===== src/rtl/i2s_target.sv =====
// I2S target (codec side): receives one sample per channel slot on sdin and transmits
// tx_data0/tx_data1 on sdout, all sampled into the clk domain through synchronizers.
module i2s_target #(
    parameter int unsigned WIDTH = 24,
    parameter int unsigned SYNC  = 2
) (
    input  logic             clk,
    input  logic             rstn,
    input  logic             sclk,
    input  logic             lrclk,
    input  logic             sdin,
    output logic             sdout,
    output logic [WIDTH-1:0] rx_data,
    output logic [1:0]       rx_vld,
    output logic [1:0]       tx_ack,
    input  logic [WIDTH-1:0] tx_data0,
    input  logic [WIDTH-1:0] tx_data1,
    output logic             locked,
    output logic             short_err
);

    localparam logic [5:0] WidthCnt = 6'(WIDTH);
    localparam logic [5:0] LastBit  = 6'(WIDTH - 1);
    localparam logic [5:0] CntMax   = 6'd63;

    // Synchronizers and sclk edge detection
    logic [SYNC-1:0] sclk_sync_q;
    logic [SYNC-1:0] lr_sync_q;
    logic [SYNC-1:0] sd_sync_q;
    logic            sclk_prev_q;
    logic            rise_q;
    logic            fall_q;
    logic            sclk_s;
    logic            lr_s;
    logic            sd_s;

    assign sclk_s = sclk_sync_q[SYNC-1];
    assign lr_s   = lr_sync_q[SYNC-1];
    assign sd_s   = sd_sync_q[SYNC-1];

    always_ff @(posedge clk or negedge rstn) begin
        if (!rstn) begin
            sclk_sync_q <= '0;
            lr_sync_q   <= '0;
            sd_sync_q   <= '0;
            sclk_prev_q <= 1'b0;
            rise_q      <= 1'b0;
            fall_q      <= 1'b0;
        end else begin
            sclk_sync_q <= {sclk_sync_q[SYNC-2:0], sclk};
            lr_sync_q   <= {lr_sync_q[SYNC-2:0], lrclk};
            sd_sync_q   <= {sd_sync_q[SYNC-2:0], sdin};
            sclk_prev_q <= sclk_s;
            rise_q      <= sclk_s & ~sclk_prev_q;
            fall_q      <= ~sclk_s & sclk_prev_q;
        end
    end

    // Slot tracking, receive and transmit datapath
    logic             lr_prev_q,   lr_prev_d;
    logic             ch_q,        ch_d;
    logic             locked_q,    locked_d;
    logic [5:0]       bit_cnt_q,   bit_cnt_d;
    logic [WIDTH-1:0] rx_shift_q,  rx_shift_d;
    logic [WIDTH-1:0] rx_data_q,   rx_data_d;
    logic [1:0]       rx_vld_q,    rx_vld_d;
    logic             short_err_q, short_err_d;
    logic [WIDTH-1:0] tx_shift_q,  tx_shift_d;
    logic [1:0]       ack_pend_q,  ack_pend_d;
    logic [1:0]       tx_ack_q,    tx_ack_d;
    logic             sdout_q,     sdout_d;

    always_comb begin
        lr_prev_d   = lr_prev_q;
        ch_d        = ch_q;
        locked_d    = locked_q;
        bit_cnt_d   = bit_cnt_q;
        rx_shift_d  = rx_shift_q;
        rx_data_d   = rx_data_q;
        rx_vld_d    = 2'b00;
        short_err_d = 1'b0;
        tx_shift_d  = tx_shift_q;
        ack_pend_d  = 2'b00;
        tx_ack_d    = ack_pend_q;
        sdout_d     = sdout_q;

        if (rise_q) begin
            lr_prev_d = lr_s;
            if (lr_s != lr_prev_q) begin
                // Slot boundary: a partial sample in a locked slot is dropped and flagged
                if (locked_q && (bit_cnt_q != 6'd0) && (bit_cnt_q < WidthCnt)) begin
                    short_err_d = 1'b1;
                end
                bit_cnt_d  = 6'd0;
                ch_d       = lr_s;
                locked_d   = 1'b1;
                rx_shift_d = '0;
                tx_shift_d = lr_s ? tx_data1 : tx_data0;
                ack_pend_d = lr_s ? 2'b10 : 2'b01;
            end else begin
                if (bit_cnt_q != CntMax) begin
                    bit_cnt_d = bit_cnt_q + 6'd1;
                end
                if (locked_q && (bit_cnt_q < WidthCnt)) begin
                    rx_shift_d = {rx_shift_q[WIDTH-2:0], sd_s};
                    if (bit_cnt_q == LastBit) begin
                        rx_data_d      = {rx_shift_q[WIDTH-2:0], sd_s};
                        rx_vld_d[ch_q] = 1'b1;
                    end
                end
            end
        end

        // Zeros shift in behind the sample, so sdout idles low once WIDTH bits are out
        if (fall_q) begin
            if (locked_q) begin
                sdout_d    = tx_shift_q[WIDTH-1];
                tx_shift_d = {tx_shift_q[WIDTH-2:0], 1'b0};
            end else begin
                sdout_d = 1'b0;
            end
        end
    end

    always_ff @(posedge clk or negedge rstn) begin
        if (!rstn) begin
            lr_prev_q   <= 1'b0;
            ch_q        <= 1'b0;
            locked_q    <= 1'b0;
            bit_cnt_q   <= 6'd0;
            rx_shift_q  <= '0;
            rx_data_q   <= '0;
            rx_vld_q    <= 2'b00;
            short_err_q <= 1'b0;
            tx_shift_q  <= '0;
            ack_pend_q  <= 2'b00;
            tx_ack_q    <= 2'b00;
            sdout_q     <= 1'b0;
        end else begin
            lr_prev_q   <= lr_prev_d;
            ch_q        <= ch_d;
            locked_q    <= locked_d;
            bit_cnt_q   <= bit_cnt_d;
            rx_shift_q  <= rx_shift_d;
            rx_data_q   <= rx_data_d;
            rx_vld_q    <= rx_vld_d;
            short_err_q <= short_err_d;
            tx_shift_q  <= tx_shift_d;
            ack_pend_q  <= ack_pend_d;
            tx_ack_q    <= tx_ack_d;
            sdout_q     <= sdout_d;
        end
    end

    assign sdout     = sdout_q;
    assign rx_data   = rx_data_q;
    assign rx_vld    = rx_vld_q;
    assign tx_ack    = tx_ack_q;
    assign locked    = locked_q;
    assign short_err = short_err_q;

endmodule


===== config.mk =====
export PLATFORM = asap7
export DESIGN_NAME = i2s_target
export DESIGN_NICKNAME = d
export VERILOG_FILES = /design/src/rtl/i2s_target.sv
export SDC_FILE = /design/constraint.sdc
export NUM_CORES = 1
export LEC_CHECK = 0
export BUFFER_PORTS_ARGS = -buffer_cell BUFx4_ASAP7_75t_R
export CORE_MARGIN = 3
export CORE_UTILIZATION = 30
export CORNER = TC
export DETAILED_ROUTE_END_ITERATION = 7
export SYNTH_ARGS = -nofsm -noshare
export SYNTH_HDL_FRONTEND = slang
export SYNTH_SLANG_ARGS = --single-unit
export TNS_END_PERCENT = 10

===== constraint.sdc =====
# times in ps, capacitances in fF
create_clock -name clk -period 300 [get_ports clk]
set_clock_uncertainty 15 [all_clocks]
set_input_delay 15 -clock clk [delete_from_list [all_inputs] [get_ports clk]]
set_output_delay 15 -clock clk [all_outputs]
set_load 5 [all_outputs]

# Word level (Yosys, flattened, before mapping)
# Cells that the tools add are included.
[classes] n_addsub=1 magnitude_cmp=3 eq_ne=3 n_mux=22 bitwise_logic=5 n_reduce_logical=11
[op_table] operator="$mux 24" count=5
[op_table] operator="$mux 23" count=2
[op_table] operator="$mux 2" count=7
[op_table] operator="$mux 6" count=2
[op_table] operator="$add 6x1->6 const B" count=1
[op_table] operator="$eq 6x5->1 const B" count=1
[op_table] operator="$lt 6x5->1 const B" count=1
[op_table] operator="$ne 6x6->1 const B" count=1
[op_table] operator="$reduce_and 2->1" count=3
[op_table] operator="$reduce_bool 6->1" count=1
[op_table] operator="$mux 1" count=5
[op_table] operator="$logic_and 1x1->1" count=4
[op_table] operator="$reduce_and 4->1" count=1
[op_table] operator="$reduce_bool 2->1" count=2
[op_table] operator="$not 1->1" count=3
[op_table] operator="$and 1x1->1" count=2
[op_table] operator="$lt 1x2->1 const B" count=1
[op_table] operator="$demux 1 s1" count=1
[op_table] operator="$ge 1x1->1 const B" count=1
[op_table] operator="$ne 1x1->1" count=1
[word_totals] reg_bits=97 input_bits=53 out_inout_bits=31 wordCells=63

# Longest topological paths before layout
# Gate-level depths: netlist of the first run.
[logic_depth] word_depth=8 ltp_mapped=7

# Worst setup path after synthesis of the first run
# Ideal clock, no wire load.
[synth_path] path_type="reg-to-reg" from="register locked_q (netlist: locked)" to="register rx_shift_q[22]" arrival_time_ps=246.1 t_required_ps=257.5 setup_slack_ps=11.5 stages_incl_launch_ff=6 n_path_buf=1 synth_period_minus_slack_ps=288.5 path_cell_list="DFFASRHQNx1 -> INVx1 -> AND4x1 -> NAND2x1 -> BUFx3 -> OAI22x1"
[synth_via] elab_chain_len=3
[synth_lines] item="start: declaration" line="62" source="logic locked_q, locked_d;"
[synth_lines] item="start signal: assignment" line="142" source="locked_q <= locked_d;"
[synth_lines] item="$logic_and 1x1->1" line="104" source="if (locked_q && (bit_cnt_q < WidthCnt)) begin"
[synth_lines] item="$reduce_bool 2->1 (no source line)"
[synth_lines] item="$reduce_and 2->1 (no source line)"
[synth_lines] item="end signal: assignment" line="144" source="rx_shift_q <= rx_shift_d;"
[synth_lines] item="end: declaration" line="64" source="logic [WIDTH-1:0] rx_shift_q, rx_shift_d;"
# Every way passes these cells.
# A chain may end at the register's enable or synchronous reset.

# Worst setup path in the final report of the first run
[layout_path] from="register lr_sync_q[1]" to="register tx_shift_q[20]"
[layout_via] elab_chain_len=5 elab_cells_between_ends=6
[layout_lines] item="start: declaration" line="28" source="logic [SYNC-1:0] lr_sync_q;"
[layout_lines] item="start signal: assignment" line="51" source="lr_sync_q <= {lr_sync_q[SYNC-2:0], lrclk};"
[layout_lines] item="$mux 24 / $ne 1x1->1 (equally long branches)" line="98, 89"
[layout_lines] item="$mux 24 *" line="89" source="if (lr_s != lr_prev_q) begin"
[layout_lines] item="$mux 24 *" line="87" source="if (rise_q) begin"
[layout_lines] item="$mux 24" line="116" source="if (locked_q) begin"
[layout_lines] item="$mux 24 *" line="115" source="if (fall_q) begin"
[layout_lines] item="via tx_shift_d[20]" line="68" source="logic [WIDTH-1:0] tx_shift_q, tx_shift_d;"
[layout_lines] item="end signal: assignment" line="148" source="tx_shift_q <= tx_shift_d;"
[layout_lines] item="end: declaration" line="68"
# The timed path passes the listed nets; every way through them passes the cells marked *.

==> results of run 1 <==
[flip-flops by register name, summed over array words and instances, names as in the netlist]
register,cells
rx_shift_q,23
short_err,1
rx_vld,2
tx_ack,2
sdout,1
sd_sync_q,2
rx_data,24
sclk_sync_q,2
locked,1
bit_cnt_q,6
ch_q,1
tx_shift_q,24
lr_sync_q,2
lr_prev_q,1
sclk_prev_q,1
fall_q,1
rise_q,1
ack_pend_q,2
[worst max-delay path, cell delays in order (launching register included)]
cell and delay, ps:
DFFASRHQNx1 73, XOR2x2 49, NAND2x1 17, BUFx3 40, AND3x1 30, AOI221x1 14
BUFx2 24
[worst paths after layout]
path                               start        endpoint  slack (ps)  cells past startpoint
setup / recovery            lr_sync_q[1]  tx_shift_q[20]          12                      6
hold / removal                     lrclk    lr_sync_q[0]           4                      5
setup reg to reg            lr_sync_q[1]  tx_shift_q[20]          12                      6
hold reg to reg            ack_pend_q[1]       tx_ack[1]          26                      1
max in group asynchronous           rstn       tx_ack[0]         176                      6
min in group asynchronous           rstn   rx_shift_q[4]          13                      6
[area by class of cell]
class                      instances  area [um^2]
sequential                        97        36.77
timing repair buffer             221        19.22
clock inverter                     7        1.035
inverter                          70        3.062
multi-input combinational        216        25.57
tap                              110        3.208
clock buffer                       9       0.9185
tie                               97        4.243
fill                            1070        129.7
[report_power, final]
part	internal [mW]	total (mW)	switching, mW
Combinational	0.126	0.232	0.106
Clock	0.0732	0.227	0.154
Sequential	0.328	0.361	0.0328
[layer usage]
layer,routed length (um),GRT usage [%]
M2,573,8.790
M3,691,7.782
M4,232,3.034
M5,43,1.218
M6,0,0
M7,0,0
[cells in the mapped netlist]
library cell and n:
AND2x4 1, OA21x2 28, NOR2x1 4, AOI21x1 24, DFFASRHQNx1 97, OR3x1 4
XOR2x2 1, INVx1 70, AO21x1 5, AOI221x1 23, NAND2x1 27, OR3x2 1
XNOR2x2 1, BUFx5 2, AND5x1 2, AOI22x1 1, OA211x2 26, BUFx6f 7
AND2x2 2, OR4x2 1, OR2x4 1, OAI22x1 23, TIEHIx1 1, NOR3x1 2
BUFx3 6, AND3x1 27, BUFx2 16, OAI21x1 4, OR2x2 4, AND4x1 2
OR4x1 1, NOR2x2 1
[stage by stage]
step	cells	hold WS, ps	cell area (um^2)	power, mW	setup slack, ps
after floorplan	511	-21.16	72.56	0.4939	11.46
after global placement	696	12.73	83.66	0.5404	20.41
after detailed placement	696	12.71	83.66	0.5423	15.91
after CTS	827	0.5219	94.00	0.8216	5.158
after global routing	827	0.9631	94.03	0.8515	0.4216
final	827	4.353	94.03	0.8199	11.91
[cells by family after synthesis]
family	after synthesis	synth area share (%)
AO/OA/AOI/OAI	134	26.02
XOR/XNOR	2	0.4692
buffers and inverters	101	8.787
flip-flops	97	53.79
other	1	0.06398
AND/OR/NAND/NOR	80	10.88
[repair_timing]
action | CTS | global route
hold endpoints to repair | 79 | 0
resized for setup | 0 | 1
setup buffers | 0 | 0
hold buffers | 115 | 0
setup endpoints to repair | 0 | 25
==> key figures, run 1 <==
STA
  • Final-report hold violation count: 0
  • Final-report max-slew violation count: 0
  • Worst Tran Pin Value: 181.7 ps
  • Period utilisation layout: 96.03%
  • RSZ-0062 raised after global routing: false
  • Final setup fails: 0
  • Max_slew headroom: 43.22%
  • Min Tclk post-route: 288.1 ps
  • Setup TNS: 0 ps
  • Highest clock rate: 3471 MHz

Logic synthesis
  • Register area share after synthesis: 53.79%
  • Top post-synthesis cells by area: DFFASRHQNx1 54%, AOI221x1 6.9%, OAI22x1 4.9%
  • Seq cells post-synth: 97
  • Synth top area share: 53.79%
  • Synth warn: 1
  • Avg Inst Size Synth: 0.1647 um^2
  • Cell Area, Synth: 68.37 um^2
  • Unique masters post-synth: 32
  • Yosys top cell by area: DFFASRHQNx1
  • Syn Inst Count: 415

Floorplan
  • Die X: 21.10 um
  • Die Area: 445.0 um^2
  • I/O pin cnt: 84
  • Die H: 21.10 um
  • Core region area: 223.7 um^2
  • Initial core utilization: 30.56%
  • Site Rows: 55

CTS
  • Clock Latency Late Sink: 69 ps
  • Total CTS buffers: 9
  • Root Driver: BUFx4
  • Clock buffer depth: 2
  • CTS Sinks: 97
  • Max H-tree Level: 3
  • CTS clk-pin slew, worst paths: 34 ps
  • CTS tree: built

Cells and area
  • Synth-to-Final Area Change: 37.53%
  • Most common cell after layout, fill and taps aside: BUFx2
  • Most frequent cells in the layout: 115 x BUFx2, 97 x DFFASRHQNx1, 97 x TIEHIx1, 92 x BUFx4, 70 x INVx1
  • Total Nets Final: 765
  • ANT cells: 0
  • Share of cells above drive strength 1: 42.40%
  • Final Core Density: 42.03%

Global route
  • Tot GR Track Use: 4.232%
  • Largest net degree at the start of global routing: 50
  • Vias in the first global route: 4876
  • First-pass GRT wire length: 2.512 mm
  • Total grt overflow: 0

Placement
  • GPL Wtd Cong: 0.5184
  • Port Buffers: 83
  • DP HPWL: 1.101 mm

Route
  • WL/cell: 1.862 um
  • DRT Pass-1 Iters: 2
  • Vias/cell: 6.037
  • Post-route ant nets: 0
  • Via count: 4993
  • Residual DRC: 0
  • Routed wire length: 1.540 mm
  • Starting DRC count in detailed routing: 137

Critical path
  • Crit path max fanout: 25
  • CP startpoint kind: flop
  • Crit path required time: 337 ps
  • Crit Path Class: flop to flop
  • Crit path capture type: flop
  • WP data arrival: 325 ps

Status
  • Status: completed

Min path
  • Min-delay worst type: primary input to flop

Power
  • Cell Pwr Density: 8720 mW/mm^2
  • VDD IR max: 2651 uV
  • Leakage power: 66.84 nW

Flow run
  • Max-Cap Viols: 0
Note: power is estimated with default switching activity, not from simulation.
==> run 2: changes to the inputs <==
- SETUP_SLACK_MARGIN: unset -> 40.0
==> key figures, run 2 (same netlist as run 1, synthesis figures left out) <==
Route
  • WL/cell: 1.965 um
  • Residual DRC: 0
  • Via count: 5134
  • DRT Pass-1 Iters: 3
  • Post-route ant nets: 0
  • Starting DRC count in detailed routing: 98
  • Vias/cell: 6.156
  • Routed wire length: 1.639 mm

STA
  • Highest clock rate: 3777 MHz
  • Min Tclk post-route: 264.8 ps
  • RSZ-0062 raised after global routing: true
  • Period utilisation layout: 88.25%
  • Final-report max-slew violation count: 0
  • Worst Tran Pin Value: 173.6 ps
  • Setup TNS: 0 ps
  • Final-report hold violation count: 0
  • Final setup fails: 0
  • Max_slew headroom: 45.75%

Critical path
  • Crit path capture type: flop
  • Peak per-stage delay on the critical path: 81 ps
  • Crit Path Class: flop to flop
  • Critical path buffers and inverters: 1
  • WP data arrival: 296 ps
  • Crit path max fanout: 47
  • CP startpoint kind: flop
  • Worst path cell trace: OR2x2 > BUFx6f > OA211x2 > AOI221x1
  • Stages on the worst setup path: 4
  • Top delay family on crit path: flip-flops
  • Crit-path slowest cell: DFFASRHQNx1
  • R2R cell count: 4
  • RR Startpoint: locked
  • CP startpoint: locked
  • Crit path required time: 332 ps

Floorplan
  • Die H: 21.10 um
  • I/O pin cnt: 84
  • Site Rows: 55
  • Die X: 21.10 um
  • Initial core utilization: 30.56%
  • Core region area: 223.7 um^2
  • Die Area: 445.0 um^2

Global route
  • Vias in the first global route: 4748
  • Total grt overflow: 0
  • Tot GR Track Use: 4.322%
  • Largest net degree at the start of global routing: 61
  • First-pass GRT wire length: 2.532 mm

Power
  • Cell Pwr Density: 8289 mW/mm^2
  • VDD IR max: 2473 uV
  • Leakage power: 69.01 nW

CTS
  • CTS tree: built
  • Clock Latency Late Sink: 67 ps
  • Total CTS buffers: 9
  • CTS clk-pin slew, worst paths: 28 ps
  • Max H-tree Level: 3
  • Root Driver: BUFx4
  • Clock buffer depth: 2
  • CTS Sinks: 97

Cells and area
  • Synth-to-Final Area Change: 39.11%
  • Share of cells above drive strength 1: 43.51%
  • Area of the multi-input gates: 25.70 um^2
  • Fill cells: 1032
  • Most frequent cells in the layout: 110 x BUFx2, 97 x DFFASRHQNx1, 97 x TIEHIx1, 93 x BUFx4, 68 x INVx1
  • ANT cells: 0
  • Most common cell after layout, fill and taps aside: BUFx2
  • Register area: 36.77 um^2
  • Non-filler cells in the finished layout: 834
  • Design area: 95.11 um^2
  • Final Core Density: 42.51%
  • Total Nets Final: 772

Placement
  • Port Buffers: 83
  • Placed insts: 695
  • DP HPWL: 1.079 mm
  • GPL Wtd Cong: 0.5140
  • Post-Place Cell Area: 83.78 um^2

Min path
  • Min-delay worst type: primary input to asynchronous set/reset pin

Status
  • Status: completed

Flow run
  • Max-Cap Viols: 0
run 2: changes by cell type in the layout (fill, tap and decap cells not counted), moves of 2 or more:
cell,before,now
INVx1,70,68
INVx2,0,2
INVx5,2,0
BUFx2,115,110
BUFx10,0,3
INVx8,2,0
BUFx3,17,28
run 2: final timing paths:
path	to	slack, ps
min in group clk	tx_shift_q[22]	5
min reg2reg	sd_sync_q[1]	31
min	lr_sync_q[0]	0.7
max reg2reg	tx_shift_q[20]	35
max in group asynchronous	rx_data[18]	158
max	tx_shift_q[20]	35
run 2: timing repair:
action,4_1_cts,5_1_grt
gates cloned,0,1
hold endpoints to repair,124,1
setup buffers,4,10
resized for setup,3,4
hold buffers,107,1
pin swaps,1,4
endpoints found under the setup margin,57,73
run 2: layout make-up:
type,instances,share of cell area (%)
Tap cell,110,3.373
Clock inverter,3,0.4906
Multi-Input combinational cell,216,27.03
Inverter,70,3.250
Tie cell,97,4.461
Sequential cell,97,38.66
Timing Repair Buffer,228,21.22
Clock buffer,13,1.518
run 2: worst register-to-register path: cells and delay by family, from the launching register on:
kind | cells | stage delay (ps)
simple gates | 1 | 33
flops | 1 | 81
buf+inv | 1 | 25
compound gates | 2 | 92
run 2: per-stage QoR:
stage | hold slack (ps) | power [mW] | setup WS [ps]
final | 0.7373 | 0.7883 | 35.25
after global placement | 12.74 | 0.5407 | 29.69
after detailed placement | 12.67 | 0.5430 | 24.18
after global routing | 0.09875 | 0.8182 | 32.30
after CTS | 0.08363 | 0.7863 | 35.74
after floorplan | -21.16 | 0.4965 | 20.47
run 2: power by group:
group	switching (mW)	leakage, nW	internal [mW]
clock	0.128	2.05	0.0910
sequential	0.0333	15.4	0.329
combinational	0.101	51.6	0.106
total	0.262	69.0	0.526
run 2: metal layers:
layer | wire length, um | part of all wire (%) | GRT usage, %
M7 | 0 | 0 | 0
M6 | 0 | 0 | 0
M5 | 44 | 2.7 | 1.253
M4 | 238 | 15 | 3.094
M3 | 745 | 45 | 7.717
M2 | 609 | 37 | 9.248
==> run 3: changes to the inputs <==
- CORE_ASPECT_RATIO: unset -> 1.4
==> key figures, run 3 (same netlist as run 1, synthesis figures left out) <==
Status
  • Status: completed

Critical path
  • R2R cell count: 5
  • R2R Setup Slk: 35 ps
  • Crit path required time: 333 ps
  • RR Endpoint: rx_data[23]
  • RR Startpoint: lr_prev_q
  • Crit Path Class: flop to flop
  • CP startpoint kind: flop
  • Crit path capture type: flop
  • Crit path max fanout: 12
  • WP data arrival: 298 ps

Flow run
  • Max-Cap Viols: 0

Floorplan
  • I/O pin cnt: 84
  • Die H: 23.86 um
  • Core region area: 222.7 um^2
  • Site Rows: 65
  • Die X: 18.76 um
  • Die Area: 447.6 um^2
  • Initial core utilization: 30.70%

STA
  • Period utilisation layout: 88.39%
  • RSZ-0062 raised after global routing: true
  • Setup TNS: 0 ps
  • Worst Tran Pin Value: 240.4 ps
  • Min Tclk post-route: 265.2 ps
  • Final-report hold violation count: 0
  • Highest clock rate: 3771 MHz
  • Max_slew headroom: 24.86%
  • Final-report max-slew violation count: 0
  • Final setup fails: 0

Placement
  • Post-Place Cell Area: 84.33 um^2
  • Port Buffers: 83
  • GPL Wtd Cong: 0.5303
  • DP HPWL: 1.100 mm

Cells and area
  • Synth-to-Final Area Change: 42.29%
  • ANT cells: 0
  • Share of cells above drive strength 1: 43.90%
  • Final Core Density: 43.68%
  • Most frequent cells in the layout: 114 x BUFx2, 97 x DFFASRHQNx1, 97 x TIEHIx1, 92 x BUFx4, 68 x INVx1
  • Total Nets Final: 777
  • Most common cell after layout, fill and taps aside: BUFx2
  • Design area: 97.28 um^2
  • Fill cells: 1030

Global route
  • Tot GR Track Use: 4.420%
  • First-pass GRT wire length: 2.558 mm
  • Vias in the first global route: 4943
  • Largest net degree at the start of global routing: 55
  • Total grt overflow: 0

Route
  • Residual DRC: 0
  • WL/cell: 1.865 um
  • Routed wire length: 1.602 mm
  • Starting DRC count in detailed routing: 106
  • Post-route ant nets: 0
  • Vias/cell: 5.849
  • Via count: 5024
  • DRT Pass-1 Iters: 3

Min path
  • Hold Crit Endpoint: lr_sync_q[0]
  • Hold Path Stages: 5
  • HP Start: lrclk
  • Min-delay worst type: primary input to flop

CTS
  • Root Driver: BUFx4
  • CTS clk-pin slew, worst paths: 32 ps
  • CTS Sinks: 97
  • Max H-tree Level: 3
  • Clock buffer depth: 2
  • Total CTS buffers: 9
  • Clock Latency Late Sink: 67 ps
  • CTS tree: built

Power
  • Cell Pwr Density: 8089 mW/mm^2
  • VDD IR max: 2329 uV
  • Leakage power: 71.09 nW
  • Overall power: 786.8 uW
[run 3: cell count changes in the layout (fill, tap and decap cells not counted)]
| cell | delta |
|---|---|
| BUFx3 | -6 |
| BUFx4 | -1 |
| BUFx2 | +4 |
| BUFx8 | -1 |
| CKINVDCx5p33 | +1 |
| BUFx12f | +3 |
| BUFx6f | +2 |
| INVx4 | +1 |
| CKINVDCx6p67 | +2 |
| BUFx10 | -1 |
| BUFx4f | +1 |
[run 3: how the worst max path moves through the flow]
| stage | from | end | slack, ps | depth (start not counted) |
|---|---|---|---|---|
| detailed placement | lr_sync_q[1] | rx_data[7] | 22 | 5 |
| CTS | lr_prev_q | rx_data[22] | 37 | 5 |
| finish | lr_prev_q | rx_data[23] | 35 | 5 |
| global placement | lr_sync_q[1] | rx_data[7] | 29 | 5 |
| floorplan | bit_cnt_q[0] | rx_data[10] | 20 | 6 |
| global route | lr_sync_q[1] | rx_data[14] | 30 | 5 |
[run 3: worst max-delay path, cell delays in order, from the launching register on]
cell and delay [ps]:
DFFASRHQNx1 69, XOR2x2 41, OR3x2 50, BUFx6f 29, OA21x2 27, AOI21x1 12
[run 3: metrics by stage]
step / hold WS (ps) / setup slack, ps / instances
2_1_floorplan: -21.16 / 20.47 / 511
3_5_place_dp: 12.77 / 21.78 / 714
3_3_place_gp: 12.66 / 29.04 / 714
5_1_grt: 0.7644 / 29.90 / 859
4_1_cts: 0.3077 / 37.18 / 855
6_report: 5.525 / 34.82 / 859
[run 3: power breakdown]
| part | leakage [nW] | internal [mW] | switching, mW |
|---|---|---|---|
| Sequential | 15.4 | 0.328 | 0.0333 |
| Clock | 1.97 | 0.0702 | 0.146 |
| Combinational | 53.7 | 0.109 | 0.100 |
[run 3: layer usage]
layer / global-route usage, % / vias to the layer above / part of all wire (%) / wire (um)
M5: 1.463 / 0 / 3.5 / 56
M3: 8.644 / 201 / 48 / 762
M7: 0 / - / 0 / 0
M6: 0 / 0 / 0 / 0
M4: 2.973 / 37 / 13 / 202
M1: - / 1945 / - / -
M2: 8.588 / 2841 / 36 / 580
[run 3: final cells by class]
type | instances | area, um^2 | share of cell area (%)
clock buffers | 9 | 0.9185 | 0.9442
multi-input cells | 216 | 25.70 | 26.42
tie cells | 97 | 4.243 | 4.362
flip-flops and latches | 97 | 36.77 | 37.80
inverters | 70 | 3.091 | 3.177
well taps | 130 | 3.791 | 3.897
repair buffers | 233 | 21.18 | 21.78
clock inverters | 7 | 1.575 | 1.619
[run 3: repair_timing]
action,4_1_cts,5_1_grt
endpoints found under the setup margin,68,73
gates resized for setup,13,4
hold buffers,112,2
gates cloned,2,0
setup buffers,11,2
pin swaps,5,1
endpoints found under the hold margin,81,2
